===== src/rtl/bus_arb_pkg.sv =====
// Shared types for the split-transaction bus arbiter: FSM states, park-table
// entry layout and an index-width helper.
package bus_arb_pkg;

  typedef enum logic [1:0] {
    IDLE  = 2'd0,
    GRANT = 2'd1,
    BUSY  = 2'd2,
    SPLIT = 2'd3
  } arb_state_t;

  // Wide enough for the largest supported master count (8)
  localparam int MST_IDX_W = 3;

  typedef logic [MST_IDX_W-1:0] mst_idx_t;

  typedef struct packed {
    logic     valid;
    mst_idx_t idx;
  } park_entry_t;

  function automatic int idx_w(input int n);
    return (n > 1) ? $clog2(n) : 1;
  endfunction

endpackage


===== src/rtl/arb_rr_picker.sv =====
// Combinational picker: returns the first set request bit, scanning upward
// from the pointer with wrap (round-robin) or from bit 0 (fixed priority).
module arb_rr_picker
  import bus_arb_pkg::*;
#(
  parameter int N = 2
) (
  input  logic [N-1:0] req,
  input  mst_idx_t     ptr,
  input  logic         rr_mode,
  output logic [N-1:0] pick,
  output logic         valid
);

  // Walk N positions starting at the base; the first requester found wins
  always_comb begin
    int   base;
    logic found;
    pick  = '0;
    found = 1'b0;
    base  = rr_mode ? int'(ptr) : 0;
    for (int k = 0; k < N; k++) begin
      for (int m = 0; m < N; m++) begin
        if (!found && (m == ((base + k) % N)) && req[m]) begin
          pick[m] = 1'b1;
          found   = 1'b1;
        end
      end
    end
    valid = found;
  end

endmodule


===== src/rtl/bus_arbiter_split.sv =====
// N-master bus arbiter with split-transaction parking, fixed or round-robin
// priority, and a grant-acceptance timeout.
//
// state | meaning
// ------+---------------------------------------------------------------
// IDLE  | no grant; pick a resumable parked master, else a fresh requester
// GRANT | grant issued, waiting for the owner to raise B_UTIL (timed)
// BUSY  | owner is driving the bus; watch for release or a split request
// SPLIT | one-cycle split notice to the owner, grant still shown
module bus_arbiter_split
  import bus_arb_pkg::*;
#(
  parameter int N_MST   = 2,
  parameter int N_SLV   = 3,
  parameter int RR_MODE = 1,
  parameter int GNT_TO  = 4
) (
  input  logic             CLK,
  input  logic             RSTN,
  input  logic [N_MST-1:0] B_REQ,
  output logic [N_MST-1:0] B_GRANT,
  input  logic             B_UTIL,
  input  logic [N_SLV-1:0] B_SBSY,
  input  logic [N_SLV-1:0] B_SSPLIT,
  output logic             B_SPLIT,
  output logic             B_SPLIT_ERR
);

  localparam int            TW      = idx_w(GNT_TO);
  localparam logic [TW-1:0] TO_LOAD = TW'(GNT_TO - 1);
  localparam logic          RR_EN   = (RR_MODE != 0);

  arb_state_t       state_q, state_nxt;
  logic [N_MST-1:0] gnt_q, gnt_nxt;
  mst_idx_t         owner_q, owner_nxt;
  mst_idx_t         ptr_q, ptr_nxt, ptr_adv;
  logic [TW-1:0]    cnt_q, cnt_nxt;
  park_entry_t      park_q   [N_SLV];
  park_entry_t      park_nxt [N_SLV];
  logic             err_q, err_nxt;

  logic [N_MST-1:0] parked, elig, fresh_pick;
  logic             fresh_vld;
  logic [N_SLV-1:0] park_vld, park_req, resumable, res_pick, split_oh;
  logic             res_vld;
  logic             owner_req;

  // Decode park table and requests into eligibility / resumability vectors
  always_comb begin
    parked    = '0;
    park_vld  = '0;
    park_req  = '0;
    owner_req = 1'b0;
    for (int s = 0; s < N_SLV; s++) begin
      park_vld[s] = park_q[s].valid;
      for (int m = 0; m < N_MST; m++) begin
        if (park_q[s].idx == mst_idx_t'(m)) begin
          if (park_q[s].valid) parked[m] = 1'b1;
          park_req[s] = B_REQ[m];
        end
      end
    end
    for (int m = 0; m < N_MST; m++) begin
      if (owner_q == mst_idx_t'(m)) owner_req = B_REQ[m];
    end
    elig      = B_REQ & ~parked;
    resumable = park_vld & ~B_SBSY & park_req;
    // Only the lowest split request of a cycle is honoured
    split_oh  = B_SSPLIT & (~B_SSPLIT + N_SLV'(1));
    ptr_adv   = (owner_q == mst_idx_t'(N_MST - 1)) ? '0 : owner_q + mst_idx_t'(1);
  end

  arb_rr_picker #(.N(N_MST)) u_fresh_pick (
    .req     (elig),
    .ptr     (ptr_q),
    .rr_mode (RR_EN),
    .pick    (fresh_pick),
    .valid   (fresh_vld)
  );

  // Resume arbitration is by slave index, lowest first
  arb_rr_picker #(.N(N_SLV)) u_resume_pick (
    .req     (resumable),
    .ptr     ('0),
    .rr_mode (1'b0),
    .pick    (res_pick),
    .valid   (res_vld)
  );

  // State and datapath registers
  always_ff @(posedge CLK or negedge RSTN) begin
    if (!RSTN) begin
      state_q <= IDLE;
      gnt_q   <= '0;
      owner_q <= '0;
      ptr_q   <= '0;
      cnt_q   <= '0;
      err_q   <= 1'b0;
      for (int s = 0; s < N_SLV; s++) park_q[s] <= '0;
    end else begin
      state_q <= state_nxt;
      gnt_q   <= gnt_nxt;
      owner_q <= owner_nxt;
      ptr_q   <= ptr_nxt;
      cnt_q   <= cnt_nxt;
      err_q   <= err_nxt;
      for (int s = 0; s < N_SLV; s++) park_q[s] <= park_nxt[s];
    end
  end

  // Next-state, grant, timeout, pointer and park-table update
  always_comb begin
    state_nxt = state_q;
    gnt_nxt   = gnt_q;
    owner_nxt = owner_q;
    ptr_nxt   = ptr_q;
    cnt_nxt   = cnt_q;
    err_nxt   = 1'b0;
    park_nxt  = park_q;

    // A parked master that stops requesting gives up its slot
    for (int s = 0; s < N_SLV; s++) begin
      if (park_q[s].valid && !park_req[s]) park_nxt[s].valid = 1'b0;
    end

    case (state_q)
      IDLE: begin
        if (res_vld) begin
          for (int s = 0; s < N_SLV; s++) begin
            if (res_pick[s]) begin
              owner_nxt          = park_q[s].idx;
              park_nxt[s].valid  = 1'b0;
            end
          end
          state_nxt = GRANT;
          cnt_nxt   = TO_LOAD;
        end else if (fresh_vld) begin
          for (int m = 0; m < N_MST; m++) begin
            if (fresh_pick[m]) owner_nxt = mst_idx_t'(m);
          end
          state_nxt = GRANT;
          cnt_nxt   = TO_LOAD;
        end
        for (int m = 0; m < N_MST; m++) begin
          gnt_nxt[m] = (state_nxt == GRANT) && (owner_nxt == mst_idx_t'(m));
        end
      end

      GRANT: begin
        if (B_UTIL) begin
          state_nxt = BUSY;
        end else if (!owner_req || (cnt_q == '0)) begin
          // Withdrawn or timed out: pointer stays so the same master is favoured
          state_nxt = IDLE;
          gnt_nxt   = '0;
        end else begin
          cnt_nxt = cnt_q - TW'(1);
        end
      end

      BUSY: begin
        if (B_UTIL && (|split_oh)) begin
          for (int s = 0; s < N_SLV; s++) begin
            if (split_oh[s]) begin
              if (park_q[s].valid) begin
                err_nxt = 1'b1;
              end else begin
                park_nxt[s].valid = 1'b1;
                park_nxt[s].idx   = owner_q;
                state_nxt         = SPLIT;
                ptr_nxt           = ptr_adv;
              end
            end
          end
        end else if (!B_UTIL) begin
          state_nxt = IDLE;
          gnt_nxt   = '0;
          ptr_nxt   = ptr_adv;
        end
      end

      SPLIT: begin
        state_nxt = IDLE;
        gnt_nxt   = '0;
      end

      default: begin
        state_nxt = IDLE;
        gnt_nxt   = '0;
      end
    endcase
  end

  // Outputs: grant and error come from registers, split notice from state
  always_comb begin
    B_GRANT     = gnt_q;
    B_SPLIT     = (state_q == SPLIT);
    B_SPLIT_ERR = err_q;
  end

endmodule


===== config.mk =====
export PLATFORM = asap7
export DESIGN_NAME = bus_arbiter_split
export DESIGN_NICKNAME = d
export VERILOG_FILES = /design/src/rtl/bus_arb_pkg.sv /design/src/rtl/arb_rr_picker.sv /design/src/rtl/bus_arbiter_split.sv
export SDC_FILE = /design/constraint.sdc
export NUM_CORES = 1
export LEC_CHECK = 0
export BUFFER_PORTS_ARGS = -buffer_cell BUFx2_ASAP7_75t_R
export CORE_MARGIN = 1.5
export CORE_UTILIZATION = 40
export CORNER = WC
export CTS_CLUSTER_SIZE = 14
export DETAILED_ROUTE_END_ITERATION = 7
export GPL_TIMING_DRIVEN = 1
export HOLD_SLACK_MARGIN = 6.0
export SETUP_SLACK_MARGIN = 30.0
export SYNTH_ARGS = -nofsm -noshare
export SYNTH_HDL_FRONTEND = slang
export SYNTH_SLANG_ARGS = --single-unit

===== constraint.sdc =====
# times in ps, capacitances in fF
create_clock -name CLK -period 530 [get_ports CLK]
set_input_delay 26.5 -clock CLK [delete_from_list [all_inputs] [get_ports CLK]]
set_output_delay 26.5 -clock CLK [all_outputs]
set_load 5 [all_outputs]

* Yosys cells after proc, flatten, opt, wreduce, memory -nomap -nowiden
Cells that the tools add are included.
Cells by class: $add $sub $neg 4, equality and inequality tests 19, multiplexer cells 96, bitwise operators 11, reduce and logical (&&, ||, !) cells 43
Operators by type and width (count):
- $logic_not A32 Y1 | 2
- $mux W3 | 17
- $mux W1 | 47
- $mux W2 | 19
- $mux W4 | 6
- $reduce_and A4 Y1 | 5
- $pmux W2 S4 | 2
- $eq A3 B1 Y1 const B | 5
- $logic_and A1 B1 Y1 | 15
- $logic_not A3 Y1 | 5
- $mux W12 | 1
- $ne A2 B2 Y1 const B | 5
- $and A3 B3 Y3 | 3
- $logic_not A1 Y1 | 9
- $ne A3 B3 Y1 const B | 3
- $add A3 B1 Y3 const B | 2
- $not A3 Y3 | 2
- $pmux W1 S2 | 3
- $eq A2 B1 Y1 const B | 2
- $eq A2 B2 Y1 const B | 2
- $logic_not A2 Y1 | 2
- $pmux W2 S2 | 1
- $reduce_and A2 Y1 | 2
- $not A1 Y1 | 3
- other kinds (10) | 10
Word-level totals: register bits 25, bits of input ports 11, output and inout bits 4, word-level logic and storage cells 185

* Depth between registers and ports, before layout
Gate-level depths: netlist (run 1).
word-level depth 29, mapped depth 7, mapped depth without buffers 6

* Cells and area by module
Synthesis (run 1) repeated with hierarchy kept, for this count alone.
Second synthesis, totals: cell total of the unflattened synthesis 222, area, all modules 27.760 µm²
By module, submodules not included:
- bus_arbiter_split | times used 1, cells an instance 196, area each 25.078 µm², seq. area each 9.477 µm²
- arb_rr_picker (u_resume_pick) | times used 1, cells an instance 21, area each 2.187 µm², seq. area each 0.000 µm²
- arb_rr_picker (u_fresh_pick) | times used 1, cells an instance 5, area each 0.496 µm², seq. area each 0.000 µm²

* Least setup slack after synthesis (run 1)
Ideal clock, no wire load.
path kind register -> register, from register park_q[0] (netlist name), to register cnt_q[0], library setup time 34.4 ps, arrival 343.9 ps, data required time 495.6 ps, path slack 151.6 ps, cell stages (with the launch flop) 7, path buffers 0, clock period less this slack 378.4 ps, cells stage by stage DFFASRHQNx1 > INVx1 > AO21x1 > AND4x1 > AOI211x1 > AOI21x1 > OA21x2
Between the ends: cells in the longest elaborated chain, start to end 20, elaborated cells between the ends (all ways) 29, classes of those cells eq/ne: 2; mux: 11; bitwise: 3; reduce/logical: 13
RTL lines:
- $logic_not A3 Y1 | RTL line bus_arbiter_split.sv:57 | if (park_q[s].idx == mst_idx_t'(m)) begin
- $mux W1 | RTL line bus_arbiter_split.sv:57
- $not A2 Y2 | RTL line bus_arbiter_split.sv:66 | elig = B_REQ & ~parked;
- $and A2 B2 Y2 | RTL line bus_arbiter_split.sv:66
- $logic_and A1 B1 Y1 | RTL line arb_rr_picker.sv:24 | if (!found && (m == ((base + k) % N)) && req[m]) begin
- $mux W1 | RTL line arb_rr_picker.sv:24
- $logic_not A1 Y1 | RTL line arb_rr_picker.sv:24
- $logic_and A1 B1 Y1 (2 in series) | RTL line arb_rr_picker.sv:24
- $mux W1 | RTL line arb_rr_picker.sv:24
- $logic_not A1 Y1 | RTL line arb_rr_picker.sv:24
- $logic_and A1 B1 Y1 (2 in series) | RTL line arb_rr_picker.sv:24
- $mux W1 | RTL line arb_rr_picker.sv:24
- $logic_not A1 Y1 | RTL line arb_rr_picker.sv:24
- $logic_and A1 B1 Y1 (2 in series) | RTL line arb_rr_picker.sv:24
- $mux W1 | RTL line arb_rr_picker.sv:24
- $ne A3 B3 Y1 (no line)
- $reduce_and A4 Y1 (no line)
- end signal, assigned | RTL line bus_arbiter_split.sv:105 | cnt_q <= cnt_nxt;
- end, declared | RTL line bus_arbiter_split.sv:37 | logic [TW-1:0] cnt_q, cnt_nxt;
Parallel ways exist; a longest one is shown, timed or not. A chain may end at the register's enable or synchronous reset.

* Worst setup path after layout (run 1)
from register park_q[0] (netlist name), to register cnt_q[0]
Between the ends: cells in the longest elaborated chain, start to end 20, elaborated cells between the ends (all ways) 29, classes of those cells eq/ne: 2; mux: 11; bitwise: 3; reduce/logical: 13
RTL lines (RTL line):
- $logic_not A3 Y1 | bus_arbiter_split.sv:57
- $mux W1 | bus_arbiter_split.sv:57
- $not A2 Y2 | bus_arbiter_split.sv:66
- $and A2 B2 Y2 | bus_arbiter_split.sv:66
- $logic_and A1 B1 Y1 | arb_rr_picker.sv:24
- $mux W1 | arb_rr_picker.sv:24
- $logic_not A1 Y1 | arb_rr_picker.sv:24
- $logic_and A1 B1 Y1 (2 in series) | arb_rr_picker.sv:24
- $mux W1 | arb_rr_picker.sv:24
- $logic_not A1 Y1 | arb_rr_picker.sv:24
- $logic_and A1 B1 Y1 (2 in series) | arb_rr_picker.sv:24
- $mux W1 | arb_rr_picker.sv:24
- $logic_not A1 Y1 | arb_rr_picker.sv:24
- $logic_and A1 B1 Y1 (2 in series) | arb_rr_picker.sv:24
- $mux W1 | arb_rr_picker.sv:24
- $ne A3 B3 Y1 (no line)
- $reduce_and A4 Y1 (no line)
Parallel ways exist; a longest one is shown, timed or not.

==> results of run 1 <==
[sequential cells by signal, summed over array words and instances (netlist names)]
register and cells:
park_q 12, ptr_q 1, B_GRANT 2, B_SPLIT_ERR 1
owner_q 3, cnt_q 2, state_q 2
[what timing repair did]
item,in CTS,in global routing
hold buffers,5,1
setup buffers,0,0
endpoints found under the hold margin,28,1
[synth_stat cells]
library cell,n,share of area [%]
AO22x1,1,0.64
NAND2x1,16,6.9
INVx2,1,0.29
NOR2x1,7,3.0
OR4x1,5,2.5
TIEHIx1,1,0.21
AO31x2,1,1.1
AND2x4,2,1.4
AO21x2,1,0.50
AOI21x1,9,5.2
OR3x1,4,1.7
OA211x2,1,0.57
AND2x2,12,5.2
DFFASRHQNx1,23,43
AO221x1,1,0.72
OR5x1,1,0.57
AND3x1,7,3.0
AND4x1,5,2.5
AND5x1,2,1.1
NAND3x1,1,0.79
AO21x1,9,3.9
OAI22x1,1,0.72
INVx1,23,4.9
OA21x2,11,5.5
BUFx2,1,0.36
AND3x2,1,0.50
AOI211x1,2,1.7
AO22x2,1,0.72
OR2x2,2,0.86
[power groups by stage]
stage / combinational, mW / clock (mW) / sequential, mW
floorplan: 0.0568 / 0 / 0.0740
global placement: 0.0657 / 0 / 0.0765
detailed placement: 0.0669 / 0 / 0.0766
CTS: 0.0676 / 0.0184 / 0.0754
global route: 0.0709 / 0.0199 / 0.0766
finish: 0.0676 / 0.0181 / 0.0752
[worst max-delay path: stages (launching register included)]
cell and delay [ps]:
DFFASRHQNx1 123, INVx1 34, AO21x1 34, AND4x1 53, AOI211x1 45, AOI21x1 51, OA21x2 50
[cells by family (layout without fill, tap and decap cells)]
family | count (synthesis) | in the layout | synth area share, %
other cells | 1 | 23 | 0.215
compound gates | 38 | 38 | 21.3
simple gates | 65 | 65 | 30.1
buf+inv | 25 | 48 | 5.59
flops | 23 | 23 | 42.8
[path summary, 6_finish.rpt]
check,start,endpoint,cells past startpoint
min reg2reg,B_GRANT[0],B_GRANT[0],1
max reg2reg,park_q[0],cnt_q[0],6
min,RSTN,park_q[5],3
max in group asynchronous,RSTN,park_q[8],3
min in group CLK,B_SBSY[1],park_q[7],3
max,park_q[0],cnt_q[0],6
[layer usage]
metal,up-vias,share of wire (%),global-route usage (%),routed length [µm]
M3,82,51,11.1,213
M1,585,-,-,-
M2,837,37,11.3,156
M7,-,0,0,0
M6,0,0,0,0
M5,0,3.8,1.83,16
M4,15,7.2,1.21,30
[layout make-up]
cell class / instances / area (µm²)
repair buffers: 20 / 1.46
well taps: 50 / 1.46
inverters: 24 / 1.06
fillers: 255 / 23.3
flip-flops and latches: 23 / 8.72
clock buffers: 4 / 0.292
multi-input cells: 103 / 10.5
tie cells: 23 / 1.01
[through the flow]
stage          hold WS [ps]  worst slack, ps
2_1_floorplan         -1.75              152
3_3_place_gp           60.6              131
3_5_place_dp           61.8              121
4_1_cts                7.06              114
5_1_grt                9.29              101
6_report               8.63              112
[cells in the final DEF, fill, tap and decap left out, types with 4 or more instances in the layout]
master       synthesis  layout
BUFx2                1      24
DFFASRHQNx1         23      23
TIEHIx1              1      23
INVx1               23      23
NAND2x1             16      16
AND2x2              12      12
OA21x2              11      11
AO21x1               9       9
AOI21x1              9       9
NOR2x1               7       7
AND3x1               7       7
AND4x1               5       5
OR4x1                5       5
OR3x1                4       4
==> qor.yml, run 1 <==
drive_gt1_share_pct: 28.9
dieArea_um2: 103
worstHoldPathType: "in -> async"
crit_arrival_ps: 463
cts_resized: 0
finalWeightedCongestion: 0.507
p_int_mw: 0.0957
numCtsBuffers: 3
finClkSkew_ps: 8.80
worstPathMaxFanout: 5
pwr_density_cell_nw_per_um2: 6580
cts_buffer_depth: 2
tritoncts: "done"
grt.total_usage_pct: 5.26
p_seq_share_pct: 46.8
syn_to_final_growth_pct: 20.1
grt_pass1_vias: 1410
synth_area_um2: 20.4
syn_inst: 152
power.switching_mw: 0.0650
rows: 25
grt_pass1_wl_um: 675
antenna_left: 0
slew_headroom_pct: 50.5
p_leak_nw: 222
worst_pin_slew_ps: 158
combPwrFrac_pct: 42.0
post_drt_wl_per_cell_um: 1.69
rsz0062_at_grt: "no"
setup-violations-final: 0
hold_viol: 0
final_area_um2: 24.5
fin_crit_sh_pct: 78.8
dr.pass1.iters: 2
wirelength_um: 417
crit_path_start_kind: "flop"
die-width_um: 10.1
htreeDepth: 1
ys_warn_count: 1
final_max_slew_viol_count: 0
ys_ff_latch: 23
max_freq_mhz: 2390
grt_max_degree: 24
drt_iter0_drc: 32
initial_core_util_pct: 42.6
path_class: "reg -> reg"
clockRootBuffer: "BUFx2"
coreArea_um2: 47.7
dp.cells: 237
final_util_pct: 51.2
placed_cell_area_um2: 23.7
status: "complete, no violations"
crit_required_ps: 576
ys_types: 29
routed_via_density: 6.15
setup_tns_ps: 0
ios: 15
pwr-share-clk_pct: 11.2
power.total_mw: 0.161
instances_no_fill: 247
cts_sinks: 23
fin_nets: 209
syn_avg_cell_area_um2: 0.134
max_cap_viol_count: 0
place_hpwl_um: 339
rrSetupSlack_ps: 112
end_kind: "flop"
ys_seq_area_share_pct: 42.8
clk_latency_ps: 73
vias: 1519
cts.clk_slew.worst_paths_ps: 63
irDropWorstVdd_uv: 1060
portBuffers: 14
swShare_pct: 40.4
fin_crit_ps: 418
die_y_um: 10.1
diodes: 0
drc: 0
overflow: 0
(Power assumes the default switching activity.)
==> run 2, diff against run 1 <==
==> constraint.sdc (replaced) <==
# times in ps, capacitances in fF
create_clock -name CLK -period 430 [get_ports CLK]
set_input_delay 21.5 -clock CLK [delete_from_list [all_inputs] [get_ports CLK]]
set_output_delay 21.5 -clock CLK [all_outputs]
set_load 5 [all_outputs]
==> qor.yml, run 2 (synthesis gave the netlist of run 1 again) <==
status: "complete, no violations"
critPathMaxStageDelay_ps: 121  # -2 ps
worst_pin_slew_ps: 152  # -6.74 ps
post_drt_wl_per_cell_um: 1.69  # about the same
timing.final.ws_setup_ps: 34.0  # -78.3 ps
cp_top_family: "flip-flops"
regMostFlops: "park_q"
irDropWorstVdd_uv: 1660  # +57%
dr_wl_m4_um: 33  # +10%
htreeDepth: 1  # unchanged
initial_core_util_pct: 42.6  # unchanged
cts.clk_slew.worst_paths_ps: 64  # +2 ps
r2r_start: "park_q[4]"
routed_via_density: 6.14  # -0.23%
path_class: "reg -> reg"
p_leak_nw: 240  # +8.3%
final_max_slew_viol_count: 0  # unchanged
instances_no_fill: 258  # +4.5%
setup_tns_ps: 0  # unchanged
cts_buffer_depth: 2  # unchanged
grt_pass1_wl_um: 693  # +2.7%
wl_m3_um: 233  # +9.4%
tritoncts: "done"
largest_reg_flops: 12  # unchanged
syn_to_final_growth_pct: 24.9
crit_required_ps: 480  # -95 ps
final_area_um2: 25.4  # +3.9%
crit_path_cell_trace: "AND2x2 -> AO21x1 -> AND3x1 -> AOI211x1 -> AOI21x1 -> BUFx3 -> NOR2x1"
coreArea_um2: 47.7  # unchanged
wirelength_um: 436  # +4.6%
fin_crit_sh_pct: 92.1  # +13 points
grt_max_degree: 24  # unchanged
antenna_left: 0  # unchanged
rrSetupSlack_ps: 34  # -78 ps
drt_iter0_drc: 15  # -53%
pwr_density_cell_nw_per_um2: 8390  # +27%
setup-violations-final: 0  # unchanged
die-width_um: 10.1  # unchanged
vias: 1583  # +4.2%
rsz0062_at_grt: "yes"
overflow: 0  # unchanged
slew_headroom_pct: 52.6  # +2.1 points
worstReg2RegEnd: "owner_q[1]"
layout_common_cells: "BUFx2, DFFASRHQNx1, TIEHIx1, INVx1, NAND2x1"
hold_viol: 0  # unchanged
whs_ps: 3.16  # -5.47 ps
ff2ff_path_depth: 7  # +1
diodes: 0  # unchanged
wl_m2_um: 155  # -0.64%
dr.pass1.iters: 4  # +2
crit_arrival_ps: 446  # -17 ps
place_ws_ps: 19.9  # -101 ps
placed_cell_area_um2: 24.2  # +1.8%
drc: 0  # unchanged
worstHoldPathType: "in -> async"
fin_nets: 220  # +5.3%
grt_pass1_vias: 1531  # +8.6%
highest_layer: "M5"
clk_latency_ps: 74  # about the same
crit_slowest_cell: "DFFASRHQNx1"
drive_gt1_share_pct: 33.2  # +4.2 points
grt.total_usage_pct: 5.36  # +0.099 points
cts_sinks: 23  # unchanged
numCtsBuffers: 3  # unchanged
finalWeightedCongestion: 0.506  # -0.18%
reg_top3: "park_q: 12 flops, owner_q: 3 flops"
crit_path_start_kind: "flop"
layout_commonest_cell: "BUFx2"
max_freq_mhz: 2530  # +5.5%
portBuffers: 14  # unchanged
rows: 25  # unchanged
ios: 15  # unchanged
clockRootBuffer: "BUFx2"
place_hpwl_um: 347  # +2.6%
max_cap_viol_count: 0  # unchanged
end_kind: "flop"
dieArea_um2: 103  # unchanged
finClkSkew_ps: 7.23  # -1.57 ps
worst-path-buf-inv: 1  # unchanged
die_y_um: 10.1  # unchanged
power.total_mw: 0.213  # +33%
worstPathMaxFanout: 4  # -1
fin_crit_ps: 396  # -21.7 ps
final_util_pct: 53.2  # +2.0 points
dp.cells: 243  # +2.5%
[run 2: changes by cell type in the layout (fill, tap and decap cells not counted), sizes merged]
cell / before / now
BUF: 24 / 35
[run 2: area by class of cell]
cell class	instances	area, µm²
tie	23	1.01
multi-input combinational	103	10.5
timing repair buffer	31	2.27
clock buffer	4	0.423
fill	258	22.3
inverter	24	1.08
tap	50	1.46
sequential	23	8.72
[run 2: layer usage]
| metal | vias up | GRT usage, % |
|---|---|---|
| M7 | - | 0 |
| M6 | 0 | 0 |
| M5 | 0 | 1.71 |
| M4 | 13 | 1.33 |
| M3 | 79 | 11.8 |
| M2 | 884 | 10.9 |
| M1 | 607 | - |
[run 2: timing repair]
action	CTS	global route
setup buffers	1	3
pin swaps	1	1
endpoints found under the hold margin	30	0
resized for setup	0	2
hold buffers	7	0
endpoints found under the setup margin	3	8
[run 2: worst register-to-register path, stage by stage, from the launching register on]
cell and delay, ps:
DFFASRHQNx1 121, AND2x2 46, AO21x1 43, AND3x1 36
AOI211x1 37, AOI21x1 34, BUFx3 42, NOR2x1 16
[run 2: worst max path at each step]
| stage | start | end | slack, ps | depth (start not counted) |
|---|---|---|---|---|
| after floorplan | park_q[0] | cnt_q[0] | 52 | 6 |
| after global placement | park_q[8] | cnt_q[0] | 37 | 6 |
| after detailed placement | park_q[0] | cnt_q[0] | 20 | 6 |
| after CTS | park_q[4] | owner_q[1] | 29 | 7 |
| after global routing | park_q[4] | owner_q[1] | 20 | 7 |
| final | park_q[4] | owner_q[1] | 34 | 7 |
[run 2: where the power goes]
part | internal (mW) | total, mW | switching (mW)
Sequential | 0.0709 | 0.0912 | 0.0203
Clock | 0.0133 | 0.0291 | 0.0158
Combinational | 0.0453 | 0.0929 | 0.0474
Total | 0.129 | 0.213 | 0.0835
==> run 3, diff against run 2 <==
--- a/config.mk
+++ b/config.mk
@@ -7,12 +7,13 @@
 export LEC_CHECK = 0
 export BUFFER_PORTS_ARGS = -buffer_cell BUFx2_ASAP7_75t_R
 export CORE_MARGIN = 1.5
-export CORE_UTILIZATION = 40
+export CORE_UTILIZATION = 45
 export CORNER = WC
 export CTS_CLUSTER_SIZE = 14
 export DETAILED_ROUTE_END_ITERATION = 7
 export GPL_TIMING_DRIVEN = 1
 export HOLD_SLACK_MARGIN = 6.0
+export PLACE_DENSITY = 0.65
 export SETUP_SLACK_MARGIN = 30.0
 export SYNTH_ARGS = -nofsm -noshare
 export SYNTH_HDL_FRONTEND = slang
==> constraint.sdc (replaced) <==
# times in ps, capacitances in fF
create_clock -name CLK -period 370 [get_ports CLK]
set_input_delay 18.5 -clock CLK [delete_from_list [all_inputs] [get_ports CLK]]
set_output_delay 18.5 -clock CLK [all_outputs]
set_load 5 [all_outputs]
==> qor.yml, run 3 (synthesis gave the netlist of run 1 again) <==
status: "finished, violations left"
violations: "negative setup slack"
layout_common_cells: "BUFx2, DFFASRHQNx1, TIEHIx1, INVx1, NAND2x1"
place_hpwl_um: 344  # -0.84%
ios: 15  # unchanged
timing.final.ws_setup_ps: -20.6  # -54.6 ps
cp-endpoint: "B_GRANT[1]"
vias: 1653  # +4.4%
pwr-share-clk_pct: 12.5  # -1.2 points
die-width_um: 9.73  # -4.0%
placed_cell_area_um2: 25.6  # +6.1%
clockRootBuffer: "BUFx2"
crit_arrival_ps: 438  # -8 ps
rsz0062_at_grt: "yes"
worstHoldPathType: "in -> reg"
end_kind: "flop"
diodes: 0  # unchanged
final_max_slew_viol_count: 0  # unchanged
path_class: "reg -> reg"
final_area_um2: 27.4  # +7.9%
crit_slowest_cell: "DFFASRHQNx1"
drt_iter0_drc: 17  # +2
grt_max_degree: 24  # unchanged
grt.total_usage_pct: 5.55  # +0.18 points
wl_m2_um: 168  # +8.4%
rrSetupSlack_ps: -21  # -55 ps
portBuffers: 14  # unchanged
numCtsBuffers: 3  # unchanged
htreeDepth: 1  # unchanged
num-fill-cells: 251  # -2.7%
p_seq_share_pct: 37.8  # -5.0 points
irDropWorstVdd_uv: 2310  # +39%
whs_ps: 9.83  # +6.68 ps
initial_core_util_pct: 46.9  # +4.3 points
worst-path-buf-inv: 1  # unchanged
post_drt_wl_per_cell_um: 1.55  # -8.4%
r2r_start: "park_q[4]"
ff2ff_path_depth: 7  # unchanged
worstSetupStartpoint: "park_q[4]"
p_int_mw: 0.166  # +28%
layout_commonest_cell: "BUFx2"
drc: 0  # unchanged
coreArea_um2: 43.4  # -9.1%
antenna_left: 0  # unchanged
max_cap_viol_count: 0  # unchanged
worstPathMaxFanout: 3  # -1
crit_required_ps: 418  # -63 ps
dr_wl_m4_um: 38  # +15%
path_depth: 7  # unchanged
cts_sinks: 23  # unchanged
grt_pass1_vias: 1472  # -3.9%
rows: 24  # -4.0%
clk_latency_ps: 74  # about the same
pwr_density_cell_nw_per_um2: 9850  # +17%
wirelength_um: 429  # -1.6%
fin_crit_sh_pct: 106  # +13 points
p_leak_nw: 279  # +16%
dr.pass1.iters: 2  # -2
syn_to_final_growth_pct: 34.7
slew_headroom_pct: 52.1  # -0.55 points
finClkSkew_ps: 8.99  # +1.76 ps
cp_top_family: "compound AO/OA/AOI/OAI gates"
highest_layer: "M5"
cts.clk_slew.worst_paths_ps: 66  # about the same
regMostFlops: "park_q"
power.switching_mw: 0.104  # +24%
overflow: 0  # unchanged
worst_pin_slew_ps: 153  # +1.76 ps
setup-violations-final: 8  # +8
dieArea_um2: 94.6  # -7.9%
routed_via_density: 5.97  # -2.7%
hold_viol: 0  # unchanged
drive_gt1_share_pct: 44.1  # +11 points
largest_reg_flops: 12  # unchanged
cts_buffer_depth: 2  # unchanged
swShare_pct: 38.4  # -0.81 points
fin_crit_ps: 391  # -5.43 ps
reg_top3: "park_q: 12 flops, owner_q: 3 flops"
max_freq_mhz: 2560  # +1.4%
die_y_um: 9.73  # -4.0%
tritoncts: "done"
worstReg2RegEnd: "B_GRANT[1]"
wl_m3_um: 212  # -9.0%
critPathMaxStageDelay_ps: 114  # -7 ps
grt_pass1_wl_um: 678  # -2.2%
crit_path_start_kind: "flop"
combPwrFrac_pct: 49.7  # +6.1 points
crit_path_cell_trace: "AND2x2 -> AO21x1 -> BUFx3 -> NAND3x1 -> AO221x1 -> AO22x2 -> AO21x2"
finalWeightedCongestion: 0.519  # +2.5%
fin_nets: 241  # +9.5%
run 3: changes by cell type in the layout (fill, tap and decap cells not counted), moves of 3 or more:
cell / delta
AND3x1: -3
AND3x2: +3
BUFx2: +16
NAND2x1: -3
INVx2: +3
NAND2x2: +3
BUFx3: +5
INVx1: -3
run 3: through the flow:
step	total power [mW]	util, %	setup TNS, ps	setup slack [ps]	instances
6_report	0.270	63.2	-143	-20.6	277
5_1_grt	0.280	63.2	-206	-28.9	277
4_1_cts	0.267	62.4	-146	-20.0	275
3_5_place_dp	0.228	59.1	-70.7	-14.5	259
3_3_place_gp	0.226	59.1	-27.1	-9.53	259
2_1_floorplan	0.188	-	-0.692	-0.346	174
run 3: layer usage:
layer,vias to the layer above,GRT usage [%]
M2,896,13.0
M6,0,0
M1,649,-
M3,96,11.1
M5,0,1.43
M4,12,1.22
M7,-,0
run 3: worst min path at each step:
stage	startpoint	to	slack [ps]	depth (start not counted)
after floorplan	RSTN	B_GRANT[0]	-10	0
final	B_SSPLIT[1]	park_q[1]	10	4
after detailed placement	RSTN	park_q[3]	54	1
after CTS	B_SSPLIT[2]	B_SPLIT_ERR	10	3
after global routing	B_SSPLIT[2]	B_SPLIT_ERR	9	3
after global placement	RSTN	B_SPLIT_ERR	53	1
run 3: power by group through the flow:
| stage | combinational, mW | clock [mW] | sequential [mW] |
|---|---|---|---|
| after global placement | 0.123 | 0 | 0.102 |
| after CTS | 0.132 | 0.0339 | 0.101 |
| final | 0.134 | 0.0337 | 0.102 |
| after floorplan | 0.0816 | 0 | 0.106 |
| after detailed placement | 0.125 | 0 | 0.103 |
| after global routing | 0.141 | 0.0353 | 0.103 |
run 3: what timing repair did:
item	CTS	global route
resized for setup	7	6
endpoints found under the hold margin	30	0
pin swaps	10	9
endpoints found under the setup margin	20	18
hold buffers	7	0
setup buffers	5	2
run 3: worst min-delay path, cell delays in order:
cell and delay (ps):
BUFx2 19, BUFx2 32, OR4x1 34, AOI21x1 16
run 3: cell type report:
| class | instances | area, µm² | area share [%] |
|---|---|---|---|
| clock buffers | 4 | 0.423 | 1.54 |
| inverters | 24 | 1.12 | 4.10 |
| multi-input cells | 103 | 10.9 | 39.6 |
| flip-flops and latches | 23 | 8.72 | 31.8 |
| well taps | 48 | 1.40 | 5.11 |
| tie cells | 23 | 1.01 | 3.67 |
| repair buffers | 52 | 3.88 | 14.1 |
